This design was run with modified .lib files in place of the original ASAP7 PDK's. Gate delays, capacitances and power were changed (see the excerpt below), so these are not the results of the original ASAP7. The PDK's .lef, .gds and wire RC files are unchanged.

===== src/rtl/fib_seq_gen_if.sv =====
// ---------------------------------------------------------------------------
// fib_seq_gen_if
//   Control and output-stream bundle for the Fibonacci-class sequence
//   generator.
//
//   Signals (directions seen from the generator, modport master):
//     en         in   advance enable
//     load       in   synchronous seed load
//     seed0      in   W   first term loaded by load
//     seed1      in   W   second term loaded by load
//     out_ready  in   consumer accepts the current term
//     out        out  W   current term
//     out_valid  out  current term valid
//     index      out  IW  index of the current term, 0 = first term
//     ovf        out  sticky overflow flag
//     done       out  generator halted
//
//   The slave modport is the consumer/controller view of the same bundle.
// ---------------------------------------------------------------------------
interface fib_seq_gen_if #(
    parameter int W  = 16,
    parameter int IW = 8
);
    logic          en;
    logic          load;
    logic [W-1:0]  seed0;
    logic [W-1:0]  seed1;
    logic          out_ready;
    logic [W-1:0]  out;
    logic          out_valid;
    logic [IW-1:0] index;
    logic          ovf;
    logic          done;

    modport master (
        input  en, load, seed0, seed1, out_ready,
        output out, out_valid, index, ovf, done
    );

    modport slave (
        output en, load, seed0, seed1, out_ready,
        input  out, out_valid, index, ovf, done
    );
endinterface


===== src/rtl/fib_seq_gen.sv =====
// ---------------------------------------------------------------------------
// fib_seq_gen
//   Two-term recurrence generator (Fibonacci, Lucas, or any seeded pair)
//   with a valid/ready output stream, enable, sticky overflow detection with
//   wrap or stop behaviour, and a saturating term index.
//
//   Parameters:
//     W         data width of every term
//     IW        width of the term index counter
//     SAT_MODE  0 = wrap on overflow and keep running,
//               1 = stop after the last representable term
//
//   Ports:
//     clk   in   clock, all logic on the rising edge
//     rst   in   synchronous active-high reset, highest priority
//     bus   fib_seq_gen_if.master  control inputs and output stream
//
//   Only out_valid is combinational; every other output is a register.
// ---------------------------------------------------------------------------
module fib_seq_gen #(
    parameter int W        = 16,
    parameter int IW       = 8,
    parameter int SAT_MODE = 0
) (
    input  logic          clk,
    input  logic          rst,
    fib_seq_gen_if.master bus
);

    typedef enum logic [1:0] {
        ST_RUN  = 2'd0,   // presenting terms, recurrence advancing
        ST_LAST = 2'd1,   // presenting the final term before a stop
        ST_HALT = 2'd2    // stopped until rst or load
    } state_t;

    logic [W-1:0]  r_a;       // current term, drives out
    logic [W-1:0]  r_b;       // next term
    logic [IW-1:0] r_index;
    logic          r_ovf;
    logic          r_done;
    state_t        r_state;

    logic [W:0]    w_sum;
    logic          w_idx_max;
    logic          w_out_valid;
    logic          w_xfer;

    // One extra bit so the carry out of the addition is the overflow flag.
    assign w_sum     = {1'b0, r_a} + {1'b0, r_b};
    assign w_idx_max = (r_index == {IW{1'b1}});

    // NOTE: out_valid is deliberately combinational so that dropping en or
    // raising load withdraws the term in the same cycle; a load cycle can
    // therefore never also be a transfer.
    assign w_out_valid = (r_state != ST_HALT) && bus.en && !bus.load;
    assign w_xfer      = w_out_valid && bus.out_ready;

    // NOTE: all state lives in this one clocked block and uses non-blocking
    // assignments, so every register samples the pre-edge values of its
    // neighbours (a <= b and b <= a + b read the old a and b).
    always_ff @(posedge clk) begin
        if (rst) begin
            r_a     <= '0;
            r_b     <= W'(1);
            r_index <= '0;
            r_ovf   <= 1'b0;
            r_done  <= 1'b0;
            r_state <= ST_RUN;
        end else if (bus.load) begin
            r_a     <= bus.seed0;
            r_b     <= bus.seed1;
            r_index <= '0;
            r_ovf   <= 1'b0;
            r_done  <= 1'b0;
            r_state <= ST_RUN;
        end else if (w_xfer) begin
            case (r_state)
                ST_RUN: begin
                    if (w_idx_max) begin
                        // Index would wrap: stop with the final term still
                        // on out. This wins over any overflow handling.
                        r_state <= ST_HALT;
                        r_done  <= 1'b1;
                    end else begin
                        r_a     <= r_b;
                        r_index <= r_index + IW'(1);
                        if (!w_sum[W]) begin
                            r_b <= w_sum[W-1:0];
                        end else if (SAT_MODE == 0) begin
                            r_b   <= w_sum[W-1:0];
                            r_ovf <= 1'b1;
                        end else begin
                            // b is not representable; b (now on its way to
                            // a) is the last valid term, so present it once
                            // more via LAST and then stop.
                            r_ovf   <= 1'b1;
                            r_state <= ST_LAST;
                        end
                    end
                end
                ST_LAST: begin
                    r_state <= ST_HALT;
                    r_done  <= 1'b1;
                end
                default: begin
                    // HALT never transfers because out_valid is low.
                end
            endcase
        end
    end

    assign bus.out       = r_a;
    assign bus.out_valid = w_out_valid;
    assign bus.index     = r_index;
    assign bus.ovf       = r_ovf;
    assign bus.done      = r_done;

endmodule


===== src/flat_wrapper.sv =====
// flat-port wrapper written by rule: the top's interface ports become plain ports
module fib_seq_gen_flat 
#(
    parameter int W        = 16,
    parameter int IW       = 8,
    parameter int SAT_MODE = 0
)
  (clk, rst, bus_en, bus_load, bus_seed0, bus_seed1, bus_out_ready, bus_out, bus_out_valid, bus_index, bus_ovf, bus_done);
  fib_seq_gen_if #(.W(W), .IW(IW)) bus_i ();
  input  logic clk;
  input  logic rst;
  input wire logic [$bits(bus_i.en)-1:0] bus_en;
  input wire logic [$bits(bus_i.load)-1:0] bus_load;
  input wire logic [$bits(bus_i.seed0)-1:0] bus_seed0;
  input wire logic [$bits(bus_i.seed1)-1:0] bus_seed1;
  input wire logic [$bits(bus_i.out_ready)-1:0] bus_out_ready;
  output wire logic [$bits(bus_i.out)-1:0] bus_out;
  output wire logic [$bits(bus_i.out_valid)-1:0] bus_out_valid;
  output wire logic [$bits(bus_i.index)-1:0] bus_index;
  output wire logic [$bits(bus_i.ovf)-1:0] bus_ovf;
  output wire logic [$bits(bus_i.done)-1:0] bus_done;
  assign bus_i.en = bus_en;
  assign bus_i.load = bus_load;
  assign bus_i.seed0 = bus_seed0;
  assign bus_i.seed1 = bus_seed1;
  assign bus_i.out_ready = bus_out_ready;
  assign bus_out = bus_i.out;
  assign bus_out_valid = bus_i.out_valid;
  assign bus_index = bus_i.index;
  assign bus_ovf = bus_i.ovf;
  assign bus_done = bus_i.done;
  fib_seq_gen #(.W(W), .IW(IW), .SAT_MODE(SAT_MODE)) u_core (.clk(clk), .rst(rst), .bus(bus_i));
endmodule

===== config.mk =====
export PLATFORM = asap7
export DESIGN_NAME = fib_seq_gen_flat
export DESIGN_NICKNAME = d
export VERILOG_FILES = /design/src/rtl/fib_seq_gen_if.sv /design/src/rtl/fib_seq_gen.sv /design/src/flat_wrapper.sv
export SDC_FILE = /design/constraint.sdc
export NUM_CORES = 1
export LEC_CHECK = 0
export BC_NLDM_LIB_FILES = /design/modified/asap7sc7p5t_AO_RVT_FF_nldm_211120.lib /design/modified/asap7sc7p5t_INVBUF_RVT_FF_nldm_220122.lib /design/modified/asap7sc7p5t_OA_RVT_FF_nldm_211120.lib /design/modified/asap7sc7p5t_SIMPLE_RVT_FF_nldm_211120.lib /design/modified/asap7sc7p5t_SEQ_RVT_FF_nldm_220123.lib
export BUFFER_PORTS_ARGS = -buffer_cell BUFx3_ASAP7_75t_R
export CAP_MARGIN = 5
export CORE_MARGIN = 1
export CORE_UTILIZATION = 30
export CORNER = BC
export CTS_CLUSTER_DIAMETER = 5
export DETAILED_ROUTE_END_ITERATION = 10
export PLACE_DENSITY = 0.6
export SYNTH_ARGS = -nofsm -noshare
export SYNTH_HDL_FRONTEND = slang
export SYNTH_SLANG_ARGS = --single-unit

===== constraint.sdc =====
# times in ps, capacitances in fF
create_clock -name clk -period 408 [get_ports clk]
set_input_delay 81.6 -clock clk [delete_from_list [all_inputs] [get_ports clk]]
set_output_delay 81.6 -clock clk [all_outputs]
set_load 1 [all_outputs]

===== asap7_excerpts/config.mk =====
# From asap7/config.mk (excerpt)
# The design's config.mk overrides what is set with ?=.
export DONT_USE_CELLS          = *x1p*_ASAP7* *xp*_ASAP7*
export DONT_USE_CELLS          += SDF* ICG*
export PLACE_DENSITY ?= 0.60
export MIN_ROUTING_LAYER       ?= M2
export MIN_CLK_ROUTING_LAYER   ?= M4
export MAX_ROUTING_LAYER       ?= M7

===== asap7_excerpts/tech.lef =====
# From asap7/lef/asap7_tech_1x_201209.lef (excerpt)
LAYER M2
  TYPE ROUTING ;
  DIRECTION HORIZONTAL ;
  WIDTH 0.018 ;
  PITCH 0.045 0.036 ;
END M2
LAYER M3
  TYPE ROUTING ;
  DIRECTION VERTICAL ;
  PITCH 0.036 ;
  WIDTH 0.018 ;
END M3
LAYER M4
  TYPE ROUTING ;
  DIRECTION HORIZONTAL ;
  PITCH 0.048 ;
  WIDTH 0.024 ;
END M4
LAYER M5
  TYPE ROUTING ;
  DIRECTION VERTICAL ;
  PITCH 0.048 ;
  WIDTH 0.024 ;
END M5
LAYER M6
  TYPE ROUTING ;
  DIRECTION HORIZONTAL ;
  PITCH 0.064 ;
  WIDTH 0.032 ;
END M6
LAYER M7
  TYPE ROUTING ;
  DIRECTION VERTICAL ;
  PITCH 0.064 ;
  WIDTH 0.032 ;
  TYPE ROUTING ;
  DIRECTION VERTICAL ;
END M7
# From asap7/lef/asap7sc7p5t_28_R_1x_220121a.lef (excerpt)
SITE asap7sc7p5t
  CLASS CORE ;
  SIZE 0.054 BY 0.270 ;
END asap7sc7p5t

===== asap7_excerpts/setRC.tcl =====
# From asap7/setRC.tcl (excerpt)
# kohm/um and fF/um, for estimates until the routed wires are extracted.
set_layer_rc -layer M2 -resistance 4.62311E-02 -capacitance 1.84542E-01
set_layer_rc -layer M3 -resistance 3.63251E-02 -capacitance 1.53955E-01
set_layer_rc -layer M4 -resistance 2.03083E-02 -capacitance 1.89434E-01
set_layer_rc -layer M5 -resistance 1.93005E-02 -capacitance 1.71593E-01
set_layer_rc -layer M6 -resistance 1.18619E-02 -capacitance 1.76146E-01
set_layer_rc -layer M7 -resistance 1.25311E-02 -capacitance 1.47030E-01
set_wire_rc -signal -resistance 3.23151E-02 -capacitance 1.73323E-01
set_wire_rc -clock -resistance 5.13971E-02 -capacitance 1.44549E-01

===== asap7_excerpts/modified/cells.lib =====
/* Modified .lib (not the original ASAP7 values) */
/* Excerpt of the modified library that the flow read. Cells: for some kinds of gate, the type with
   the most instances after synthesis (run 1). It also covers part of the worst setup path after
   layout (run 1). Some of that path's arcs have their delay table, with only the index points near
   the path's slews and loads. Of an arc's conditions, only those that set its delay on the path are
   kept. The other tables are samples, cut to their first index points. All files have the units and
   conditions of the first. Everything else is left out. */
/* /design/modified/asap7sc7p5t_AO_RVT_FF_nldm_211120.lib (modified) */
library (asap7sc7p5t_AO_RVT_FF_nldm_211120) {
  delay_model : table_lookup;
  capacitive_load_unit (1,ff);
  leakage_power_unit : "1pW";
  time_unit : "1ps";
  voltage_unit : "1V";
  nom_voltage : 0.77;
  lu_table_template (delay_template_7x7_x1) {
    variable_1 : input_net_transition;
    variable_2 : total_output_net_capacitance;
  }
  cell (AO21x1_ASAP7_75t_R) {
    area : 0.08748;
    leakage_power () {
      value : 105.799;
    }
    pin (Y) {
      direction : output;
      function : "(A1 * A2) + (B)";
    }
    pin (A1) {
      direction : input;
      capacitance : 0.880411;
    }
    pin (A2) {
      direction : input;
      capacitance : 0.900526;
    }
    pin (B) {
      direction : input;
      capacitance : 0.900937;
    }
  }
  cell (AO221x1_ASAP7_75t_R) {
    area : 0.1458;
    pin (Y) {
      direction : output;
      function : "(A1 * A2) + (B1 * B2) + (C)";
      timing () {
        related_pin : "C";
        timing_sense : positive_unate;
        timing_type : combinational;
        when : "(A1 * !A2 * B1 * !B2)";
        cell_fall (delay_template_7x7_x1) {
          index_1 ("10, 20");
          index_2 ("0.72, 1.44");
          values ( \
            "30.2812, 33.809", \
            "33.3816, 36.8993" \
          );
        }
      }
    }
    pin (A1) {
      direction : input;
      capacitance : 0.744645;
    }
    pin (A2) {
      direction : input;
      capacitance : 0.696101;
    }
    pin (B1) {
      direction : input;
      capacitance : 0.810018;
    }
    pin (B2) {
      direction : input;
      capacitance : 0.763372;
    }
    pin (C) {
      direction : input;
      capacitance : 0.758865;
    }
  }
}
/* /design/modified/asap7sc7p5t_INVBUF_RVT_FF_nldm_220122.lib (modified) */
library (asap7sc7p5t_INVBUF_RVT_FF_nldm_211120) {
  lu_table_template (delay_template_7x7_x1) {
    variable_1 : input_net_transition;
    variable_2 : total_output_net_capacitance;
  }
  cell (BUFx2_ASAP7_75t_R) {
    area : 0.0729;
    leakage_power () {
      value : 122.64;
    }
    pin (Y) {
      direction : output;
      function : "A";
      timing () {
        related_pin : "A";
        timing_sense : positive_unate;
        timing_type : combinational;
        cell_rise (delay_template_7x7_x1) {
          index_1 ("5, 10");
          index_2 ("1.44, 2.88");
          values ( \
            "19.7628, 23.3245", \
            "22.1375, 25.6901" \
          );
        }
      }
    }
    pin (A) {
      direction : input;
      capacitance : 0.750155;
    }
  }
  cell (INVx1_ASAP7_75t_R) {
    area : 0.04374;
    leakage_power () {
      value : 56.7522;
    }
    pin (Y) {
      direction : output;
      function : "!A";
      timing () {
        related_pin : "A";
        timing_sense : negative_unate;
        timing_type : combinational;
        cell_rise (delay_template_7x7_x1) {
          index_1 ("5, 10");
          index_2 ("0.72, 1.44, 2.88");
          values ( \
            "6.22915, 8.5977, 13.2357", \
            "8.00181, 10.6146, 15.2317" \
          );
        }
      }
    }
    pin (A) {
      direction : input;
      capacitance : 0.806785;
    }
  }
}
/* /design/modified/asap7sc7p5t_OA_RVT_FF_nldm_211120.lib (modified) */
library (asap7sc7p5t_OA_RVT_FF_nldm_211120) {
  lu_table_template (delay_template_7x7_x1) {
    variable_1 : input_net_transition;
    variable_2 : total_output_net_capacitance;
  }
  power_lut_template (power_template_7x7_x1) {
    variable_1 : input_transition_time;
    variable_2 : total_output_net_capacitance;
  }
  cell (OA21x2_ASAP7_75t_R) {
    area : 0.10206;
    leakage_power () {
      value : 239.154;
    }
    pin (Y) {
      direction : output;
      function : "(A1 * B) + (A2 * B)";
      timing () {
        related_pin : "A1";
        timing_sense : positive_unate;
        timing_type : combinational;
        cell_rise (delay_template_7x7_x1) {
          index_1 ("5, 10, 20");
          index_2 ("2.88, 5.76");
          values ( \
            "26.4, 32.6976", \
            "28.5241, 34.8169", \
            "32.5571, 38.8371" \
          );
        }
      }
      internal_power () {
        related_pin : "B";
        when : "(!A1 * A2)";
        rise_power (power_template_7x7_x1) {
          index_1 ("5, 10, 20");
          index_2 ("1.44, 2.88");
          values ( \
            "0.26532, 0.277598", \
            "0.25811, 0.269574", \
            "0.252299, 0.260502" \
          );
        }
      }
    }
    pin (A1) {
      direction : input;
      capacitance : 0.674009;
    }
    pin (A2) {
      direction : input;
      capacitance : 0.706854;
    }
    pin (B) {
      direction : input;
      capacitance : 0.69359;
    }
  }
}
/* /design/modified/asap7sc7p5t_SIMPLE_RVT_FF_nldm_211120.lib (modified) */
library (asap7sc7p5t_SIMPLE_RVT_FF_nldm_250407) {
  lu_table_template (delay_template_7x7) {
    variable_1 : input_net_transition;
    variable_2 : total_output_net_capacitance;
  }
  power_lut_template (power_template_7x7) {
    variable_1 : input_transition_time;
    variable_2 : total_output_net_capacitance;
  }
  cell (AND2x2_ASAP7_75t_R) {
    area : 0.08748;
    cell_leakage_power : 127.945;
    leakage_power () {
      value : 127.945;
    }
    pin (Y) {
      direction : output;
      function : "(A * B)";
      timing () {
        related_pin : "A";
        timing_sense : positive_unate;
        timing_type : combinational;
        cell_rise (delay_template_7x7) {
          index_1 ("5, 10, 20");
          index_2 ("1.44, 2.88, 5.76");
          values ( \
            "23.7489, 27.8154, 34.8302", \
            "25.334, 29.3967, 36.4022", \
            "28.1631, 32.2472, 39.2735" \
          );
        }
      }
      internal_power () {
        related_pin : "B";
        rise_power (power_template_7x7) {
          index_1 ("5, 10");
          index_2 ("1.44, 2.88, 5.76");
          values ( \
            "0.704518, 0.728045, 0.750689", \
            "0.693865, 0.71443, 0.739365" \
          );
        }
      }
    }
    pin (A) {
      direction : input;
      capacitance : 0.593803;
    }
    pin (B) {
      direction : input;
      capacitance : 0.605862;
    }
  }
  cell (MAJx2_ASAP7_75t_R) {
    area : 0.13122;
    cell_leakage_power : 289.919;
    leakage_power () {
      value : 289.919;
    }
    pin (Y) {
      direction : output;
      function : "(A * B) + (A * C) + (B * C)";
      timing () {
        related_pin : "C";
        timing_sense : positive_unate;
        timing_type : combinational;
        when : "(A * !B)";
        cell_rise (delay_template_7x7) {
          index_1 ("10, 20, 40, 80");
          index_2 ("1.44, 2.88, 5.76");
          values ( \
            "22.0807, 25.2106, 30.559", \
            "24.4078, 27.5421, 32.8878", \
            "27.9445, 31.141, 36.5617", \
            "32.9257, 36.2298, 41.7495" \
          );
        }
      }
    }
    pin (A) {
      direction : input;
      capacitance : 0.924125;
    }
    pin (B) {
      direction : input;
      capacitance : 1.75098;
    }
    pin (C) {
      direction : input;
      capacitance : 1.50788;
    }
  }
  cell (NAND2x1_ASAP7_75t_R) {
    area : 0.08748;
    cell_leakage_power : 146.046;
    leakage_power () {
      value : 146.046;
    }
    pin (Y) {
      direction : output;
      function : "(!A) + (!B)";
      timing () {
        related_pin : "A";
        timing_sense : negative_unate;
        timing_type : combinational;
        cell_rise (delay_template_7x7) {
          index_1 ("5, 10, 20");
          index_2 ("0.72, 1.44");
          values ( \
            "15.8201, 19.9047", \
            "19.1637, 23.2727", \
            "25.0804, 29.9694" \
          );
        }
      }
    }
    pin (A) {
      direction : input;
      capacitance : 1.46741;
    }
    pin (B) {
      direction : input;
      capacitance : 1.46955;
    }
  }
  cell (NOR2x1_ASAP7_75t_R) {
    area : 0.08748;
    cell_leakage_power : 76.6077;
    leakage_power () {
      value : 76.6077;
    }
    pin (Y) {
      direction : output;
      function : "(!A * !B)";
      timing () {
        related_pin : "A";
        timing_sense : negative_unate;
        timing_type : combinational;
        cell_fall (delay_template_7x7) {
          index_1 ("40, 80");
          index_2 ("1.44, 2.88, 5.76");
          values ( \
            "28.5064, 36.9208, 50.6451", \
            "37.0512, 48.1604, 66.1667" \
          );
        }
      }
    }
    pin (A) {
      direction : input;
      capacitance : 1.53611;
    }
    pin (B) {
      direction : input;
      capacitance : 1.55691;
    }
  }
  cell (OR3x1_ASAP7_75t_R) {
    area : 0.08748;
    cell_leakage_power : 89.5522;
    leakage_power () {
      value : 89.5522;
    }
    pin (Y) {
      direction : output;
      function : "(A) + (B) + (C)";
      timing () {
        related_pin : "A";
        timing_sense : positive_unate;
        timing_type : combinational;
        cell_rise (delay_template_7x7) {
          index_1 ("5, 10, 20");
          index_2 ("0.72, 1.44, 2.88");
          values ( \
            "10.7844, 13.0314, 17.2431", \
            "12.3036, 14.5534, 18.7732", \
            "14.3787, 16.6609, 20.9385" \
          );
        }
      }
    }
    pin (A) {
      direction : input;
      capacitance : 0.666769;
    }
    pin (B) {
      direction : input;
      capacitance : 0.625451;
    }
    pin (C) {
      direction : input;
      capacitance : 0.659193;
    }
  }
  cell (XOR2x2_ASAP7_75t_R) {
    area : 0.16038;
    cell_leakage_power : 337.521;
    leakage_power () {
      value : 337.521;
    }
    pin (Y) {
      direction : output;
      function : "(A * !B) + (!A * B)";
      timing () {
        related_pin : "A";
        timing_sense : non_unate;
        timing_type : combinational;
        cell_rise (delay_template_7x7) {
          index_1 ("5, 10, 20");
          index_2 ("1.44, 2.88");
          values ( \
            "40.8394, 45.41", \
            "43.4335, 48.0115", \
            "47.9452, 52.5269" \
          );
        }
      }
    }
    pin (A) {
      direction : input;
      capacitance : 1.3842;
    }
    pin (B) {
      direction : input;
      capacitance : 1.50362;
    }
  }
}
/* /design/modified/asap7sc7p5t_SEQ_RVT_FF_nldm_220123.lib (modified) */
library (asap7sc7p5t_SEQ_RVT_FF_nldm_220123) {
  lu_table_template (delay_template_7x7) {
    variable_1 : input_net_transition;
    variable_2 : total_output_net_capacitance;
  }
  power_lut_template (passive_power_template_7x1) {
    variable_1 : input_transition_time;
  }
  cell (DFFHQNx1_ASAP7_75t_R) {
    area : 0.2916;
    leakage_power () {
      value : 188.373;
    }
    pin (QN) {
      direction : output;
      function : "IQN";
      timing () {
        related_pin : "CLK";
        timing_sense : non_unate;
        timing_type : rising_edge;
        cell_rise (delay_template_7x7) {
          index_1 ("20, 40");
          index_2 ("5.76, 11.52");
          values ( \
            "78.6622, 101.162", \
            "83.8918, 106.391" \
          );
        }
      }
    }
    pin (CLK) {
      direction : input;
      capacitance : 0.715154;
      internal_power () {
        when : "(!D * !QN)";
        fall_power (passive_power_template_7x1) {
          index_1 ("5, 10, 20");
          values ( \
            "1.00731, 0.999183, 0.991947" \
          );
        }
      }
    }
    pin (D) {
      direction : input;
      capacitance : 0.851249;
    }
    ff (IQN,IQNN) {
      clocked_on : "CLK";
      next_state : "!D";
    }
  }
}

# results with the modified .lib
* Use of the excerpt's cells after synthesis (run 1)
Instances and area:
- INVx1 | count 47, area of all instances 2.056 um^2
- DFFHQNx1 | count 42, area of all instances 12.247 um^2
- AND2x2 | count 25, area of all instances 2.187 um^2
- AO21x1 | count 24, area of all instances 2.100 um^2
- OA21x2 | count 21, area of all instances 2.143 um^2
- MAJx2 | count 15, area of all instances 1.968 um^2
- NOR2x1 | count 15, area of all instances 1.312 um^2
- OR3x1 | count 15, area of all instances 1.312 um^2
- BUFx2 | count 14, area of all instances 1.021 um^2
- XOR2x2 | count 13, area of all instances 2.085 um^2
- NAND2x1 | count 12, area of all instances 1.050 um^2
- AO221x1 | count 10, area of all instances 1.458 um^2
- types not in the excerpt (21) | count 118, area of all instances 14.143 um^2
- all cells | count 371, area of all instances 45.081 um^2

* Worst setup path after layout (run 1), arc by arc
Extracted parasitics: loads include the wires, and delays are computed at the effective capacitance, not at the whole load.
Launch: path type register to register, launch clock arrival 74.3 ps
Arc by arc:
- DFFHQNx1 | timing arc CLK->QN, transitions rise->rise, input wire delay 0.0 ps, input slew 37.7 ps, load capacitance 5.80 fF, arc delay 83.3 ps, arrival at the output 157.6 ps
- NOR2x1 | timing arc A->Y, transitions rise->fall, input wire delay 0.5 ps, input slew 60.7 ps, load capacitance 2.49 fF, arc delay 40.0 ps, arrival at the output 198.1 ps
- FAx1 | timing arc CI->CON, transitions fall->rise, input wire delay 0.3 ps, input slew 46.4 ps, load capacitance 3.20 fF, arc delay 47.5 ps, arrival at the output 245.8 ps
- MAJx2 | timing arc C->Y, transitions rise->rise, input wire delay 0.2 ps, input slew 68.1 ps, load capacitance 1.71 fF, arc delay 32.0 ps, arrival at the output 278.0 ps
- MAJx2 | timing arc C->Y, transitions rise->rise, input wire delay 0.2 ps, input slew 13.4 ps, load capacitance 3.11 fF, arc delay 26.4 ps, arrival at the output 304.5 ps
- OA21x2 | timing arc A1->Y, transitions rise->rise, input wire delay 0.2 ps, input slew 18.4 ps, load capacitance 4.17 fF, arc delay 34.6 ps, arrival at the output 339.3 ps
- NOR3x1 | timing arc B->Y, transitions rise->fall, input wire delay 0.3 ps, input slew 25.2 ps, load capacitance 3.12 fF, arc delay 34.1 ps, arrival at the output 373.8 ps
- OA211x2 | timing arc A2->Y, transitions fall->fall, input wire delay 0.1 ps, input slew 61.8 ps, load capacitance 0.83 fF, arc delay 51.3 ps, arrival at the output 425.2 ps
- AO221x1 | timing arc C->Y, transitions fall->fall, input wire delay 0.1 ps, input slew 17.6 ps, load capacitance 0.89 fF, arc delay 33.5 ps, arrival at the output 458.7 ps
At the end point: data arrival time 458.7 ps, required time 480.5 ps, path slack 21.7 ps

# results with the modified .lib
==> impl_metrics.csv, run 1 <==
group,metric,value,unit
power_and_ir_drop,leakage,54.6,nW
global_route,grt_pass1_vias,3391,
worst_setup_path,critPathArrivalTime,459,ps
clock_tree,clkLatencyLatePin,76,ps
routing,wirelength,1.02,mm
clock_tree,clock_tree.buffer_depth,2,
synthesis,avgSynthCellArea,0.122,sq um
run_status,outcome,"complete, no violations",
synthesis,synthFlopType,"DFFHQNx1",
placement,post-dp-hpwl,774,um
run,drv_cap,0,
synthesis,synth_warnings,1,
worst_hold_path,hold_depth,3,
global_route,grt_first_pass_wirelength,1.65,mm
synthesis,synth_seq_cells,42,
routing,vias_per_cell,6.77,
clock_tree,cts_max_level,2,
routing,firstDrtPassIters,4,
floorplanning,start_util,30.4,%
synthesis,netlist_instances,371,
sta,hold_slack,41.1,ps
layout,antennaDiodeCount,0,
sta,slew_headroom,42.8,%
clock_tree,numCtsBuffers,5,
layout,syn_to_final_growth,19.7,%
layout,final_common_cell,"BUFx3",
clock_tree,cts.sinks,42,
routing,vias,3554,
clock_tree,cts.clk_slew.worst_paths,38,ps
placement,numPortBuffers,63,
synthesis,synth.distinct_cells,33,
floorplanning,core-area,148,sq um
sta,setup_violations,0,
worst_hold_path,hold_start,"bus_seed0[5]",
placement,dp_cells,517,
sta,fmax,2590,MHz
placement,placed_cell_area,52.8,sq um
worst_setup_path,cp_max_fo,5,
worst_setup_path,crit_start,"u_core.bus.out[0]$_SDFFE_PP0P_",
synthesis,seq_area_frac_synth,27.2,%
floorplanning,die_w,14.3,um
routing,final_antenna_net_count,0,
sta,clock_skew,6.48,ps
sta,setup_tns,0,ps
worst_setup_path,crit_type,"flop to flop",
synthesis,synth_nets,409,
global_route,grt_use_total,6.19,%
sta,period_minus_slack,386,ps
clock_tree,cts-resized-gates,0,
routing,drc,0,
layout,final_cell_mix,"BUFx3 (77), INVx1 (47), DFFHQNx1 (42)",
clock_tree,cts_tree,"done",
sta,max_slew.worst_pin.slew,183,ps
layout,finalNonFillerCells,525,
worst_setup_path,cp-end-kind,"flop",
sta,hold_violations,0,
worst_setup_path,crit_required,480,ps
global_route,grt-ovfl-total,0,
layout,nNetsFinal,472,
floorplanning,rows,45,
clock_tree,hold_buffers,0,
layout,design_area,53.9,sq um
sta,rsz0062_at_grt,"false",
floorplanning,ios,64,
synthesis,synth_area,45.1,sq um
placement,place_congestion,0.540,
worst_setup_path,r2r_cells,8,
routing,first_iter_violations,131,
synthesis,async_flop_share,0,%
worst_setup_path,r2r-start,"u_core.bus.out[0]$_SDFFE_PP0P_",
power_and_ir_drop,ir_worst_vdd,2.34,mV
layout,drive_gt1_share,44.8,%
sta,slew_viol_final,0,
worst_setup_path,start_kind,"flop",
power_and_ir_drop,p_per_area,9370,nW/um^2
sta,fin_crit_sh,94.7,%
global_route,grt_max_degree,47,
clock_tree,root_buffer,"BUFx4",
routing,wl_per_cell,1.95,um
worst_hold_path,worstHoldPathType,"primary input to flop",
floorplanning,fp.dieArea,203,sq um
clock_tree,cts_setup_buffers,0,
floorplanning,dieHeight,14.3,um
routing by layer:
metal / track usage (%) / vias to the layer above / routed length (um)
M7: 0 / - / 0
M6: 0 / 0 / 0
M5: 2.43 / 0 / 47
M4: 1.70 / 43 / 81
M3: 11.4 / 187 / 459
M2: 14.7 / 1905 / 433
M1: - / 1419 / -
metrics by stage:
step | total power, mW | util [%] | setup WS, ps
after floorplan | 0.343 | - | 34.4
after global placement | 0.370 | 35.6 | 24.1
after detailed placement | 0.370 | 35.6 | 20.2
after CTS | 0.508 | 36.4 | 22.5
after global routing | 0.518 | 36.4 | 4.99
final | 0.505 | 36.4 | 21.7
where the power goes:
| group | switching [mW] | total, mW | internal (mW) |
|---|---|---|---|
| clock | 0.0763 | 0.143 | 0.0669 |
| sequential | 0.0161 | 0.243 | 0.227 |
| combinational | 0.0565 | 0.119 | 0.0628 |
worst max-delay path, stage by stage, from the launching register on:
cell and delay (ps):
DFFHQNx1 83, NOR2x1 40, FAx1 47, MAJx2 32, MAJx2 26, OA21x2 35, NOR3x1 34, OA211x2 51
AO221x1 33
flip-flops by register name, summed over array words and instances, names as in the netlist:
register,count
u_core.bus.index,8
u_core.bus.out,16
u_core.bus.ovf,1
u_core.r_b,16
u_core.r_state,1
final cells by class:
type	count	area, sq um
sequential	42	12.2
fill	761	94.3
tap	90	2.62
clock inverter	2	0.190
multi-input combinational	260	29.0
timing repair buffer	78	6.88
clock buffer	6	0.948
inverter	47	2.06
cells by family (layout without fill, tap and decap cells):
| logic type | Yosys count | count (layout) | share of synthesized area, % |
|---|---|---|---|
| buffers and inverters | 69 | 133 | 8.51 |
| flip-flops | 42 | 42 | 27.2 |
| adder cells (fa/ha/maj) | 16 | 16 | 4.82 |
| AND/OR/NAND/NOR | 116 | 116 | 23.4 |
| AO/OA/AOI/OAI | 107 | 107 | 28.7 |
| XOR/XNOR | 21 | 21 | 7.47 |
worst paths after layout:
check / to / slack [ps]
setup reg to reg: u_core.r_b[12]$_SDFFE_PP0P_ / 22
hold reg to reg: u_core.bus.index[7]$_SDFFE_PP0P_ / 65
setup / recovery: u_core.r_b[12]$_SDFFE_PP0P_ / 22
hold / removal: u_core.bus.out[5]$_SDFFE_PP0P_ / 41
cells in the mapped netlist, types with 2 or more instances:
cell / instances / share of area [%]
XNOR2x2: 8 / 2.8
MAJx2: 15 / 4.4
NAND2x2: 2 / 0.65
OR3x1: 15 / 2.9
NOR2x1: 15 / 2.9
OR2x2: 13 / 2.5
BUFx2: 14 / 2.3
OA211x2: 7 / 1.8
AO22x1: 8 / 2.3
OAI21x1: 6 / 1.6
AO32x1: 10 / 2.6
AOI21x1: 6 / 1.6
INVx1: 47 / 4.6
NAND2x1: 12 / 2.3
AND3x1: 24 / 4.7
AO221x1: 10 / 3.2
AOI211x1: 11 / 4.3
AO211x2: 2 / 1.0
XOR2x2: 13 / 4.6
AO21x1: 24 / 4.7
AND2x2: 25 / 4.9
AND4x1: 4 / 0.91
OR4x1: 3 / 0.68
OA21x2: 21 / 4.8
BUFx3: 7 / 1.4
DFFHQNx1: 42 / 27
Power figures use the tool's default switching activity.
==> inputs of run 2 (changes only) <==
- CORE_MARGIN: 1 -> not set
- clock period: 408 -> 500 ps (I/O delays scaled with it)
# results with the modified .lib
==> impl_metrics.csv, run 2 (synthesis gave the netlist of run 1 again) <==
group,metric,value,unit
sta,clock_skew,4.99,ps
global_route,grt_use_total,6.23,%
clock_tree,cts_max_level,2,
floorplanning,dieHeight,14.3,um
clock_tree,numCtsBuffers,5,
global_route,grt_pass1_vias,3311,
worst_setup_path,crit_type,"flop to flop",
sta,period_minus_slack,405,ps
worst_setup_path,start_kind,"flop",
floorplanning,die_w,14.3,um
worst_setup_path,crit_required,572,ps
clock_tree,cts.clk_slew.worst_paths,36,ps
layout,finalNonFillerCells,517,
floorplanning,start_util,30.4,%
routing,vias_per_cell,6.85,
sta,hold_slack,61.2,ps
worst_hold_path,hold_depth,3,
sta,slew_viol_final,0,
layout,antennaDiodeCount,0,
power_and_ir_drop,ir_worst_vdd,1.77,mV
global_route,grt_first_pass_wirelength,1.65,mm
clock_tree,root_buffer,"BUFx4",
placement,place_congestion,0.537,
worst_setup_path,cp_max_fo,22,
placement,post-dp-hpwl,775,um
sta,setup_violations,0,
sta,setup_slack,94.7,ps
clock_tree,clkLatencyLatePin,74,ps
worst_setup_path,crit_slowest_cell,"AND2x2",
clock_tree,cts_tree,"done",
routing,vias,3540,
worst_setup_path,crit_chain,"OR3x1 -> OR4x1 -> AND2x2 -> OA211x2 -> AO221x1",
placement,dp_cells,509,
sta,setup_tns,0,ps
clock_tree,cts.sinks,42,
layout,nNetsFinal,464,
worst_setup_path,cp.buffers_inverters,0,
routing,wirelength,1.04,mm
floorplanning,fp.dieArea,203,sq um
power_and_ir_drop,leakage,53.2,nW
run_status,outcome,"complete, no violations",
run,drv_cap,0,
clock_tree,hold_buffers,0,
worst_hold_path,worstHoldPathType,"primary input to flop",
clock_tree,clock_tree.buffer_depth,2,
routing,wl_per_cell,2.02,um
routing,firstDrtPassIters,4,
sta,slew_headroom,40.1,%
floorplanning,ios,64,
worst_setup_path,cp-end-kind,"flop",
layout,drive_gt1_share,43.8,%
worst_setup_path,critPathArrivalTime,477,ps
sta,fin_crit_sh,81.1,%
floorplanning,rows,45,
worst_setup_path,slowest_delay,93,ps
routing,drc,0,
worst_setup_path,cpLargestDelayFamily,"simple AND/OR/NAND/NOR gates",
routing,first_iter_violations,73,
placement,dp_worst_setup_slack,92.6,ps
layout,fill_cells,757,
sta,rsz0062_at_grt,"false",
power_and_ir_drop,p_per_area,7690,nW/um^2
global_route,grt-ovfl-total,0,
floorplanning,core-area,148,sq um
sta,fmax,2470,MHz
global_route,grt_max_degree,47,
worst_setup_path,cp.depth,5,
layout,final_common_cell,"BUFx3",
sta,hold_violations,0,
power_and_ir_drop,total_power,0.409,mW
layout,final_cell_mix,"BUFx3 (70), INVx1 (47), DFFHQNx1 (42)",
clock_tree,cts-resized-gates,0,
layout,syn_to_final_growth,18.0,%
routing,final_antenna_net_count,0,
placement,numPortBuffers,63,
worst_setup_path,r2r_cells,5,
clock_tree,cts_setup_buffers,0,
sta,max_slew.worst_pin.slew,192,ps
## run 2: cell count changes in the layout (fill, tap and decap cells not counted), sizes merged
cell  before  now
BUF       84   77
INV       49   48
## run 2: cell type report
| cell class | instances | area, sq um | share of cell area (%) |
|---|---|---|---|
| Clock buffer | 7 | 1.06 | 2.00 |
| Clock inverter | 1 | 0.0729 | 0.137 |
| Inverter | 47 | 2.06 | 3.87 |
| Multi-Input combinational cell | 260 | 29.0 | 54.5 |
| Sequential cell | 42 | 12.2 | 23.0 |
| Tap cell | 90 | 2.62 | 4.93 |
| Timing Repair Buffer | 70 | 6.12 | 11.5 |
## run 2: final timing paths
kind,start,end,slack (ps)
max reg2reg,u_core.bus.index[0]$_SDFFE_PP0P_,u_core.r_b[12]$_SDFFE_PP0P_,95
max,u_core.bus.index[0]$_SDFFE_PP0P_,u_core.r_b[12]$_SDFFE_PP0P_,95
min,bus_seed0[9],u_core.bus.out[9]$_SDFFE_PP0P_,61
min reg2reg,u_core.bus.index[7]$_SDFFE_PP0P_,u_core.bus.index[7]$_SDFFE_PP0P_,64
## run 2: per-stage QoR
step / utilization [%] / area, sq um
after floorplan: - / 45.1
after global placement: 35.1 / 52.1
after detailed placement: 35.1 / 52.1
after CTS: 35.9 / 53.2
after global routing: 35.9 / 53.2
final: 35.9 / 53.2
## run 2: where the power goes
| group | switching (mW) | internal, mW | leakage (nW) |
|---|---|---|---|
| registers | 0.0137 | 0.185 | 8.50 |
| logic | 0.0452 | 0.0500 | 43.3 |
| clock network | 0.0591 | 0.0560 | 1.39 |
| total | 0.118 | 0.291 | 53.2 |
## run 2: per-layer routing
| metal | part of all wire, % | global-route usage [%] | vias up | wire length, um |
|---|---|---|---|---|
| M1 | - | - | 1403 | - |
| M2 | 41 | 14.0 | 1933 | 432 |
| M3 | 47 | 12.1 | 162 | 490 |
| M4 | 7.1 | 1.93 | 42 | 74 |
| M5 | 4.4 | 2.33 | 0 | 46 |
| M6 | 0 | 0 | 0 | 0 |
| M7 | 0 | 0 | - | 0 |
## run 2: tightest hold or removal path, stage by stage
cell,delay (ps)
BUFx3,15
AO21x1,18
AND2x2,22
==> inputs of run 3 (changes only) <==
- clock period: 500 -> 410 ps (I/O delays scaled with it)
# results with the modified .lib
==> impl_metrics.csv, run 3 (synthesis gave the netlist of run 1 again) <==
group,metric,value,unit
run_status,outcome,"complete, no violations",
power_and_ir_drop,ir_worst_vdd,2.77,mV
floorplanning,core-area,148,sq um
floorplanning,ios,64,
worst_hold_path,worstHoldPathType,"primary input to flop",
worst_setup_path,cp-end-kind,"flop",
clock_tree,cts_setup_buffers,0,
floorplanning,start_util,30.4,%
clock_tree,cts_max_level,2,
clock_tree,numCtsBuffers,5,
routing,first_iter_violations,53,
clock_tree,root_buffer,"BUFx4",
sta,rsz0062_at_grt,"false",
power_and_ir_drop,p_int,0.357,mW
worst_setup_path,critPathArrivalTime,461,ps
global_route,grt_first_pass_wirelength,1.67,mm
routing,vias_per_cell,6.78,
layout,final_cell_mix,"BUFx3 (77), INVx1 (47), DFFHQNx1 (42)",
sta,clock_skew,5.93,ps
routing,wl_per_cell,1.99,um
worst_setup_path,slowest_delay,83,ps
routing,vias,3562,
global_route,grt_use_total,6.29,%
floorplanning,rows,45,
layout,final_common_cell,"BUFx3",
worst_setup_path,cp_max_fo,5,
clock_tree,hold_buffers,0,
worst_setup_path,crit_slowest_cell,"DFFHQNx1",
clock_tree,clock_tree.buffer_depth,2,
sta,slew_viol_final,0,
global_route,grt.busiest_layer,"M2",
worst_setup_path,path_common_cell,"MAJx2",
sta,setup_tns,0,ps
sta,hold_violations,0,
clock_tree,cts-resized-gates,0,
power_and_ir_drop,p_sw,0.153,mW
power_and_ir_drop,power_frac_seq,47.4,%
layout,regArea,12.2,sq um
clock_tree,cts.clk_slew.worst_paths,39,ps
power_and_ir_drop,p_per_area,9410,nW/um^2
sta,fmax,2580,MHz
layout,multiInputGateArea,29.0,sq um
sta,slew_headroom,39.6,%
worst_setup_path,ff2ff_setup_slack,22,ps
power_and_ir_drop,p_clk_share,29.3,%
layout,nNetsFinal,472,
routing,final_antenna_net_count,0,
layout,final_util,36.5,%
run,drv_cap,0,
placement,numPortBuffers,63,
floorplanning,dieHeight,14.3,um
global_route,grt.m2_usage,14.6,%
clock_tree,clkLatencyLatePin,76,ps
sta,period_minus_slack,388,ps
sta,fin_crit_sh,94.7,%
layout,syn_to_final_growth,20.2,%
power_and_ir_drop,switching_share,30.0,%
floorplanning,die_w,14.3,um
global_route,use_m3,12.1,%
global_route,grt_pass1_vias,3385,
placement,place_congestion,0.540,
sta,setup_violations,0,
placement,post-dp-hpwl,781,um
global_route,use_m4,1.68,%
sta,max_slew.worst_pin.slew,193,ps
clock_tree,cts_tree,"done",
routing,drc,0,
worst_setup_path,crit_chain,"NOR2x1 -> FAx1 -> MAJx2 -> MAJx2 -> OA21x2 -> NOR3x1 -> OA211x2 -> AO221x1",
global_route,grt_max_degree,47,
clock_tree,cts.sinks,42,
worst_setup_path,crit_required,483,ps
worst_setup_path,start_kind,"flop",
routing,firstDrtPassIters,3,
global_route,grt-ovfl-total,0,
floorplanning,fp.dieArea,203,sq um
layout,fill_cells,745,
power_and_ir_drop,p_comb_share,23.4,%
worst_setup_path,crit_type,"flop to flop",
layout,drive_gt1_share,44.8,%
power_and_ir_drop,leakage,54.7,nW
layout,antennaDiodeCount,0,
routing,wirelength,1.04,mm
## run 3: changes by cell type in the layout (fill, tap and decap cells not counted), sizes merged
| cell | previous run | this run |
|---|---|---|
| BUF | 77 | 84 |
| CKINVDC | 0 | 1 |
## run 3: power by group through the flow
stage	Clock, mW	Sequential (mW)	Combinational, mW
2_1_floorplan	0	0.247	0.0951
3_5_place_dp	0	0.249	0.119
3_3_place_gp	0	0.249	0.119
6_report	0.149	0.242	0.119
4_1_cts	0.151	0.242	0.119
5_1_grt	0.155	0.243	0.124
## run 3: final cells by class
| type | count | share of cell area [%] |
|---|---|---|
| clock buffer | 6 | 1.75 |
| clock inverter | 2 | 0.807 |
| inverter | 47 | 3.79 |
| multi-input combinational | 260 | 53.5 |
| sequential | 42 | 22.6 |
| tap | 90 | 4.84 |
| timing repair buffer | 78 | 12.7 |
## run 3: worst paths after layout
path	from	cells after the start	end
max	u_core.bus.out[0]$_SDFFE_PP0P_	8	u_core.r_b[12]$_SDFFE_PP0P_
min	bus_seed0[5]	3	u_core.bus.out[5]$_SDFFE_PP0P_
max reg2reg	u_core.bus.out[0]$_SDFFE_PP0P_	8	u_core.r_b[12]$_SDFFE_PP0P_
min reg2reg	u_core.bus.index[7]$_SDFFE_PP0P_	1	u_core.bus.index[7]$_SDFFE_PP0P_
## run 3: critical path, delay by kind of cell (launching register included)
family                   cells  cell delay (ps)
AO/OA/AOI/OAI                3              121
adder cells (fa/ha/maj)      3              106
flip-flops                   1               83
AND/OR/NAND/NOR              2               74
## run 3: metal layers
layer | vias up | routed length (um)
M7 | - | 0
M6 | 0 | 0
M5 | 0 | 41
M4 | 40 | 58
M3 | 164 | 488
M2 | 1939 | 455
M1 | 1419 | -
## run 3: metrics by stage
step	worst slack, ps	instances	hold slack, ps	area [sq um]	total power [mW]
detailed placement	21.9	517	61.5	52.8	0.368
finish	21.7	525	41.2	54.2	0.510
global placement	25.2	517	60.5	52.8	0.368
global route	11.7	525	39.1	54.2	0.522
CTS	23.0	525	40.3	54.2	0.512
floorplan	36.4	371	57.8	45.1	0.342
